### src/rtl/regfile_wb_sched_if.sv
// Handshake and bus bundle between execute/memory, decode and the write-back scheduler.
// The slave modport is the scheduler's view; master is the surrounding pipeline's view.
interface regfile_wb_sched_if #(
    parameter int DATA_W = 16,
    parameter int ADDR_W = 4
) ();
    logic              issue_valid;
    logic [ADDR_W-1:0] issue_dest;
    logic              issue_ready;

    logic              src0_valid;
    logic [ADDR_W-1:0] src0_dest;
    logic [DATA_W-1:0] src0_data;
    logic              src0_ready;

    logic              src1_valid;
    logic [ADDR_W-1:0] src1_dest;
    logic [DATA_W-1:0] src1_data;
    logic              src1_ready;

    logic              reg_write_e;
    logic [ADDR_W-1:0] reg_write_dest;
    logic [DATA_W-1:0] reg_write_data;

    logic [ADDR_W-1:0] rd_addr;
    logic [ADDR_W-1:0] rd_addr2;
    logic              hazard;
    logic              hazard2;
    logic              wb_err;

    modport slave (
        input  issue_valid, issue_dest,
        output issue_ready,
        input  src0_valid, src0_dest, src0_data,
        output src0_ready,
        input  src1_valid, src1_dest, src1_data,
        output src1_ready,
        output reg_write_e, reg_write_dest, reg_write_data,
        input  rd_addr, rd_addr2,
        output hazard, hazard2, wb_err
    );

    modport master (
        output issue_valid, issue_dest,
        input  issue_ready,
        output src0_valid, src0_dest, src0_data,
        input  src0_ready,
        output src1_valid, src1_dest, src1_data,
        input  src1_ready,
        input  reg_write_e, reg_write_dest, reg_write_data,
        output rd_addr, rd_addr2,
        input  hazard, hazard2, wb_err
    );
endinterface

### src/rtl/regfile_wb_sched.sv
// Round-robin write-back arbiter for the register file write port, with a
// per-register outstanding-write scoreboard feeding decode hazard detection.
module regfile_wb_sched #(
    parameter int DATA_W = 16,
    parameter int ADDR_W = 4,
    parameter int CNT_W  = 2
) (
    input  logic               clk,
    input  logic               rst_n,
    regfile_wb_sched_if.slave  bus
);
    localparam int NREG = 1 << ADDR_W;
    localparam logic [CNT_W-1:0] CNT_MAX = {CNT_W{1'b1}};

    logic [CNT_W-1:0]  cnt_q [NREG];
    logic [CNT_W-1:0]  cnt_d [NREG];
    logic              we_q, we_d;
    logic [ADDR_W-1:0] dest_q, dest_d;
    logic [DATA_W-1:0] data_q, data_d;
    logic              rr_q, rr_d;
    logic              err_q, err_d;

    logic              gnt0, gnt1;
    logic              dec_hit, issue_ok;
    logic [NREG-1:0]   inc_v, dec_v;

    // rr_q names the favoured source when both request; it flips to the other one on each grant
    always_comb begin
        gnt0   = bus.src0_valid & (~bus.src1_valid | ~rr_q);
        gnt1   = bus.src1_valid & (~bus.src0_valid |  rr_q);
        rr_d   = rr_q;
        we_d   = gnt0 | gnt1;
        dest_d = dest_q;
        data_d = data_q;
        if (gnt1) begin
            rr_d   = 1'b0;
            dest_d = bus.src1_dest;
            data_d = bus.src1_data;
        end else if (gnt0) begin
            rr_d   = 1'b1;
            dest_d = bus.src0_dest;
            data_d = bus.src0_data;
        end
    end

    // A write leaving the pipe this cycle frees a slot, so a saturated register may still accept an issue
    always_comb begin
        dec_hit  = we_q && (dest_q == bus.issue_dest);
        issue_ok = (cnt_q[bus.issue_dest] != CNT_MAX) || dec_hit;
        err_d    = err_q | (we_q && (cnt_q[dest_q] == '0));
        inc_v    = '0;
        dec_v    = '0;
        for (int r = 0; r < NREG; r++) begin
            inc_v[r] = bus.issue_valid && issue_ok && (bus.issue_dest == ADDR_W'(r));
            dec_v[r] = we_q && (dest_q == ADDR_W'(r));
            cnt_d[r] = cnt_q[r];
            if (inc_v[r] && !dec_v[r]) begin
                cnt_d[r] = cnt_q[r] + 1'b1;
            end else if (dec_v[r] && !inc_v[r] && (cnt_q[r] != '0)) begin
                cnt_d[r] = cnt_q[r] - 1'b1;
            end
        end
    end

    always_ff @(posedge clk or negedge rst_n) begin
        if (!rst_n) begin
            we_q   <= 1'b0;
            dest_q <= '0;
            data_q <= '0;
            rr_q   <= 1'b0;
            err_q  <= 1'b0;
            for (int r = 0; r < NREG; r++) begin
                cnt_q[r] <= '0;
            end
        end else begin
            we_q   <= we_d;
            dest_q <= dest_d;
            data_q <= data_d;
            rr_q   <= rr_d;
            err_q  <= err_d;
            for (int r = 0; r < NREG; r++) begin
                cnt_q[r] <= cnt_d[r];
            end
        end
    end

    assign bus.src0_ready     = gnt0;
    assign bus.src1_ready     = gnt1;
    assign bus.issue_ready    = issue_ok;
    assign bus.reg_write_e    = we_q;
    assign bus.reg_write_dest = dest_q;
    assign bus.reg_write_data = data_q;
    assign bus.hazard         = (cnt_q[bus.rd_addr]  != '0);
    assign bus.hazard2        = (cnt_q[bus.rd_addr2] != '0);
    assign bus.wb_err         = err_q;
endmodule

### src/flat_wrapper.sv
// flat-port wrapper written by rule: the top's interface ports become plain ports
module regfile_wb_sched_flat 
#(
    parameter int DATA_W = 16,
    parameter int ADDR_W = 4,
    parameter int CNT_W  = 2
)
  (clk, rst_n, bus_issue_valid, bus_issue_dest, bus_issue_ready, bus_src0_valid, bus_src0_dest, bus_src0_data, bus_src0_ready, bus_src1_valid, bus_src1_dest, bus_src1_data, bus_src1_ready, bus_reg_write_e, bus_reg_write_dest, bus_reg_write_data, bus_rd_addr, bus_rd_addr2, bus_hazard, bus_hazard2, bus_wb_err);
  regfile_wb_sched_if #(.DATA_W(DATA_W), .ADDR_W(ADDR_W)) bus_i ();
  input  logic clk;
  input  logic rst_n;
  input wire logic [$bits(bus_i.issue_valid)-1:0] bus_issue_valid;
  input wire logic [$bits(bus_i.issue_dest)-1:0] bus_issue_dest;
  output wire logic [$bits(bus_i.issue_ready)-1:0] bus_issue_ready;
  input wire logic [$bits(bus_i.src0_valid)-1:0] bus_src0_valid;
  input wire logic [$bits(bus_i.src0_dest)-1:0] bus_src0_dest;
  input wire logic [$bits(bus_i.src0_data)-1:0] bus_src0_data;
  output wire logic [$bits(bus_i.src0_ready)-1:0] bus_src0_ready;
  input wire logic [$bits(bus_i.src1_valid)-1:0] bus_src1_valid;
  input wire logic [$bits(bus_i.src1_dest)-1:0] bus_src1_dest;
  input wire logic [$bits(bus_i.src1_data)-1:0] bus_src1_data;
  output wire logic [$bits(bus_i.src1_ready)-1:0] bus_src1_ready;
  output wire logic [$bits(bus_i.reg_write_e)-1:0] bus_reg_write_e;
  output wire logic [$bits(bus_i.reg_write_dest)-1:0] bus_reg_write_dest;
  output wire logic [$bits(bus_i.reg_write_data)-1:0] bus_reg_write_data;
  input wire logic [$bits(bus_i.rd_addr)-1:0] bus_rd_addr;
  input wire logic [$bits(bus_i.rd_addr2)-1:0] bus_rd_addr2;
  output wire logic [$bits(bus_i.hazard)-1:0] bus_hazard;
  output wire logic [$bits(bus_i.hazard2)-1:0] bus_hazard2;
  output wire logic [$bits(bus_i.wb_err)-1:0] bus_wb_err;
  assign bus_i.issue_valid = bus_issue_valid;
  assign bus_i.issue_dest = bus_issue_dest;
  assign bus_issue_ready = bus_i.issue_ready;
  assign bus_i.src0_valid = bus_src0_valid;
  assign bus_i.src0_dest = bus_src0_dest;
  assign bus_i.src0_data = bus_src0_data;
  assign bus_src0_ready = bus_i.src0_ready;
  assign bus_i.src1_valid = bus_src1_valid;
  assign bus_i.src1_dest = bus_src1_dest;
  assign bus_i.src1_data = bus_src1_data;
  assign bus_src1_ready = bus_i.src1_ready;
  assign bus_reg_write_e = bus_i.reg_write_e;
  assign bus_reg_write_dest = bus_i.reg_write_dest;
  assign bus_reg_write_data = bus_i.reg_write_data;
  assign bus_i.rd_addr = bus_rd_addr;
  assign bus_i.rd_addr2 = bus_rd_addr2;
  assign bus_hazard = bus_i.hazard;
  assign bus_hazard2 = bus_i.hazard2;
  assign bus_wb_err = bus_i.wb_err;
  regfile_wb_sched #(.DATA_W(DATA_W), .ADDR_W(ADDR_W), .CNT_W(CNT_W)) u_core (.clk(clk), .rst_n(rst_n), .bus(bus_i));
endmodule
### config.mk
export PLATFORM = ihp-sg13g2
export DESIGN_NAME = regfile_wb_sched_flat
export DESIGN_NICKNAME = d
export VERILOG_FILES = /design/src/rtl/regfile_wb_sched_if.sv /design/src/rtl/regfile_wb_sched.sv /design/src/flat_wrapper.sv
export SDC_FILE = /design/constraint.sdc
export NUM_CORES = 1
export LEC_CHECK = 0
export BUFFER_PORTS_ARGS = -buffer_cell sg13g2_buf_2
export CORE_UTILIZATION = 32
export DETAILED_ROUTE_END_ITERATION = 12
export PLACE_DENSITY = 0.6
export SETUP_SLACK_MARGIN = 0.02
export SLEW_MARGIN = 20
export SYNTH_ARGS = -nofsm -noshare
export SYNTH_HDL_FRONTEND = slang
export SYNTH_SLANG_ARGS = --single-unit
### constraint.sdc
create_clock -name clk -period 4.5 [get_ports clk]
set_input_delay 0.9 -clock clk [delete_from_list [all_inputs] [get_ports clk]]
set_output_delay 0.9 -clock clk [all_outputs]
set_load 0.02 [all_outputs]
# ---- Word-level counts from Yosys, hierarchy flattened
# Cells that the tools add are included.
dict set report word_totals {
  regBits 55
  input_bits 57
  output_inout_bits 27
  elab_cells 306
}
dict set report classes {
  n_addsub 32
  magnitude_cmp 4
  n_eq_ne 32
  n_mux 50
  bitwise_logic 13
  n_reduce_logical 154
}
# op count
set op_table {}
lappend op_table {{$logic_and A1 B1 Y1} 83}
lappend op_table {{$mux W2} 40}
lappend op_table {{$reduce_bool A2 Y1} 35}
lappend op_table {{$eq A4 B4 Y1 const B} 16}
lappend op_table {{$add A2 B1 Y2 const B} 16}
lappend op_table {{$bmux W2 S4} 4}
lappend op_table {{$eq A4 B3 Y1 const B} 8}
lappend op_table {{$logic_not A1 Y1} 32}
lappend op_table {{$mux W16} 2}
lappend op_table {{$sub A2 B1 Y2 const B} 16}
lappend op_table {{$ge A5 B5 Y1 const B} 4}
lappend op_table {{$not A4 Y5} 4}
lappend op_table {{$eq A4 B2 Y1 const B} 4}
lappend op_table {{$eq A4 B1 Y1 const B} 2}
lappend op_table {{$logic_not A4 Y1} 2}
lappend op_table {{$mux W4} 2}
lappend op_table {{$eq A4 B4 Y1} 1}
lappend op_table {{$or A1 B1 Y1} 4}
lappend op_table {{$not A1 Y1} 3}
lappend op_table {{$and A1 B1 Y1} 2}
lappend op_table {{$logic_not A2 Y1} 1}
lappend op_table {{$mux W1} 2}
lappend op_table {{$ne A2 B2 Y1 const B} 1}
lappend op_table {{$logic_or A1 B1 Y1} 1}

# ---- Longest topological paths before layout
dict set report depth {
  depth_word 13
  depth_mapped 11
  mapped_depth_nobuf 7
}

# ---- Worst setup path before layout
# No wires, ideal clock.
dict set report synth_path {
  path_kind {in2out}
  start {in bus_issue_dest[1]}
  end {out bus_issue_ready}
  t_arrival_ns 1.886
  path_slack_ns 1.714
  path_stages 9
  path_cell_list {buf_8 buf_16 nand3b_1 a21oi_1 nor3_1 nor4_2 buf_8 buf_8 nor2_1}
}
dict set report synth_via {
  elab_chain_cells 6
  word_cells_on_any_way 8
  cone_classes {eq/ne: 2; mux: 3; bitwise: 1; reduce/logical: 2}
}
# element line
set synth_rtl {}
lappend synth_rtl {{from (decl)} flat_wrapper.sv:13} ;# input wire logic [$bits(bus_i.issue_dest)-1:0] bus_issue_dest;
lappend synth_rtl {{$not A4 Y5 (implied by the code)} regfile_wb_sched.sv:49} ;# issue_ok = (cnt_q[bus.issue_dest] != CNT_MAX) || dec_hit;
lappend synth_rtl {{$bmux W2 S4} regfile_wb_sched.sv:49}
lappend synth_rtl {{$mux W2 (implied by the code) (2 in series)} regfile_wb_sched.sv:49}
lappend synth_rtl {{$ne A2 B2 Y1} regfile_wb_sched.sv:49}
lappend synth_rtl {{$logic_or A1 B1 Y1 (*)} regfile_wb_sched.sv:49}
lappend synth_rtl {{to (decl)} flat_wrapper.sv:14} ;# output wire logic [$bits(bus_i.issue_ready)-1:0] bus_issue_ready;
# Mark *: on every way between the ends. The rest lies on a longest branch, timed or not. The select of a mux whose other input is x is not followed.

# ---- Worst setup path in the final report
# Same ends and word-level chain as after synthesis.

==> summary.md <==
| Metric | Value |
|---|---|
| Worst clock skew | 0.00522 ns |
| Largest family of logic cells by synthesized area | simple AND/OR/NAND/NOR gates |
| Post-Route Utilization | 36.2% |
| Synthesized flop and latch total | 55 |
| Area after DPL | 0.00816 mm^2 |
| Post-Syn Area | 0.00755 mm^2 |
| H-tree depth | 3 |
| Starting density of the core | 32.6% |
| CTS root buf | buf_8 |
| First-pass GRT wire length | 26.7 mm |
| Power Total | 1.45 mW |
| Leakage power | 962 nW |
| Hold/Removal Path Class | flip-flop to flip-flop |
| CP arrival | 2.27 ns |
| DR DRC count | 0 |
| Tap Cells | 0 |
| Metal2 Routed Length | 8.05 mm |
| Yosys warning count | 1 |
| Drt first-iter violations | 191 |
| Crit path buf inv count | 5 |
| Max-fanout violation count | 0 |
| XOR/XNOR share of the synthesized area | 3.85% |
| Slew Limit Fails | 0 |
| Per-cell routed wire length | 27.8 um |
| Max Clk Rate | 316 MHz |
| Worst IR Drop VDD | 4220 uV |
| Min Tclk post-route | 3.17 ns |
| Synth Area per Inst | 14.6 um^2 |
| Num rows | 40 |
| Worst slack at placement | 1.32 ns |
| Critical path's top delay family | buffers and inverters |
| Antenna-violating nets left | 0 |
| Max-capacitance violation count | 0 |
| Setup bufs post-CTS | 0 |
| Synth cell types | 31 |
| Total number of vias | 3920 |
| Largest stage delay, worst path | 0.24 ns |
| DR pass1 iterations | 4 |
| Critical path cell sequence | buf_2, buf_1, buf_1, buf_1, nand2_1, nand3_1, nand4_1, nor4_2, nor2_1, buf_2 |
| Cells after Synth | 516 |
| Total grt overflow | 0 |
| Crit-path most repeated cell | buf_1 |
| Port Buf Inserts | 83 |
| I/O pins | 84 |
| Crit Path Class | input port to output port |
| Post-Route WL | 17.0 mm |
| Slew HR | 84.4% |
| CP max-delay cell | nor4_2 |
| Top_reg_cell synth | dfrbpq_1 |
| Die Height | 189 um |
| GRT Total Usage | 6.43% |
| Sink Count | 55 |
| Pwr dens | 173 mW/mm^2 |
| CTS Buffer Depth | 2 |
| Worst slew pin tran | 0.391 ns |
| Initial antenna violation count | 0 |
| Most frequent cells in the layout | buf_2, nor2_1, dfrbpq_1 |
| DR vias/cell | 6.41 |
| Portion of netlist area occupied by mux cells | 11.9% |
| Crit path max fanout | 8 |
| Post-CTS Resized | 0 |
| Fin worst setup slack | 1.33 ns |
| Outcome | completed |
| WP data required | 3.60 ns |
| Die area | 0.0356 mm^2 |
| Final setup vio count | 0 |
| Clock Latency Late Sink | 0.18 ns |
| Core ar. | 0.0232 mm^2 |
| Post-synthesis compound-gate area fraction | 8.50% |
| Sequential element share of the synthesized area | 35.7% |
| CTS Buf Count | 9 |
| Reg2Reg Setup Slack | 2.66 ns |
| Post-DP HPWL | 14.0 mm |
| Die W | 189 um |
| Area Overhead vs Synth | 11.0% |
| Syn_nets | 573 |
| Metal3 WL | 8.52 mm |
| Final hold viol count | 0 |
| Largest net degree at the start of global routing | 9 |
| Clk slew on worst S/H paths | 0.03 ns |
| DR WL Metal4 | 389 um |
| TritonCTS clock tree | built |
| Critical Path Start Type | input port |
| Worst setup EP type | output port |
| Commonest non-fill, non-tap cell in the layout | buf_2 |
| Share of cells above drive strength 1 | 15.5% |
| Vias in the first global route | 4130 |
| Fin Setup TNS | 0 ns |
| Finished Cell Area | 0.00838 mm^2 |
| Number of antenna cells inserted | 0 |
| RD Place Congestion | 0.578 |
| Simple-gate share of the synthesized area | 32.6% |
| RSZ-0062 raised after global routing | no |
| Period Utilization, post-route | 70.4% |
| Net count, final | 670 |
| Hold Buf Count CTS | 0 |
## per-layer routing
metal	up-vias	part of all wire [%]	GRT usage [%]
Metal1	2018	-	-
Metal2	1816	47	14.9
Metal3	81	50	11.1
Metal4	5	2.3	0.126
Metal5	-	0.28	0
## where the power goes
group          internal (mW)  switching, mW  total [mW]
sequential             0.771         0.0684       0.839
combinational          0.160          0.183       0.343
clock                  0.148          0.121       0.270
## Yosys cell counts (8+ instances only)
library cell | instances | area, um^2
xnor2_1 | 10 | 145
or2_1 | 35 | 318
inv_1 | 26 | 142
nand3b_1 | 8 | 102
mux2_1 | 16 | 290
mux4_1 | 16 | 610
dfrbpq_1 | 55 | 2690
nand3_1 | 24 | 218
nor2_1 | 58 | 421
buf_1 | 19 | 138
and2_1 | 9 | 81.6
a22oi_1 | 9 | 97.6
a21oi_1 | 34 | 308
nand2b_1 | 24 | 218
nand2_1 | 42 | 305
xor2_1 | 10 | 145
nor3_1 | 49 | 445
o21ai_1 | 26 | 236
## worst register-to-register path: cells and delay by family (launching register included)
kind	cells	stage delay [ns]
buf+inv	2	0.35
xor+xnor	1	0.13
flops	1	0.23
mux	2	0.34
simple gates	4	0.69
## final cells by class
cell class                      count  area [um^2]
Fill cell                        1504        14800
Timing Repair Buffer              120         1020
Inverter                           27          149
Sequential cell                    55         2690
Clock buffer                        9          212
Clock inverter                      1         5.44
Multi-Input combinational cell    400         4300
## state kept, by name, summed over array words and instances (netlist names)
register	flops
u_core.cnt_q	32
u_core.bus.reg_write_data	16
u_core.bus.reg_write_e	1
u_core.bus.wb_err	1
u_core.bus.reg_write_dest	4
u_core.rr_q	1
## kinds of logic after synthesis
family / count (synthesis)
simple gates: 279
compound gates: 69
buf+inv: 61
flops: 55
mux: 32
xor+xnor: 20
## through the flow
stage	instances	hold WS [ns]
6_report	612	0.288
5_1_grt	612	0.315
4_1_cts	612	0.295
3_5_place_dp	602	0.281
3_3_place_gp	602	0.280
2_1_floorplan	516	0.281
## worst paths after layout
kind	cells past startpoint	from	endpoint
max reg2reg	9	u_core.bus.reg_write_dest[1]$_DFFE_PN0P_	u_core.cnt_q[4]$_DFFE_PN0P_
min	1	u_core.bus.wb_err$_DFF_PN0_	u_core.bus.wb_err$_DFF_PN0_
min reg2reg	1	u_core.bus.wb_err$_DFF_PN0_	u_core.bus.wb_err$_DFF_PN0_
min in group asynchronous	1	rst_n	u_core.cnt_q[29]$_DFFE_PN0P_
max in group asynchronous	3	rst_n	u_core.cnt_q[23]$_DFFE_PN0P_
max	10	bus_issue_dest[1]	bus_issue_ready
No activity file was read; power rests on OpenSTA's default activity.
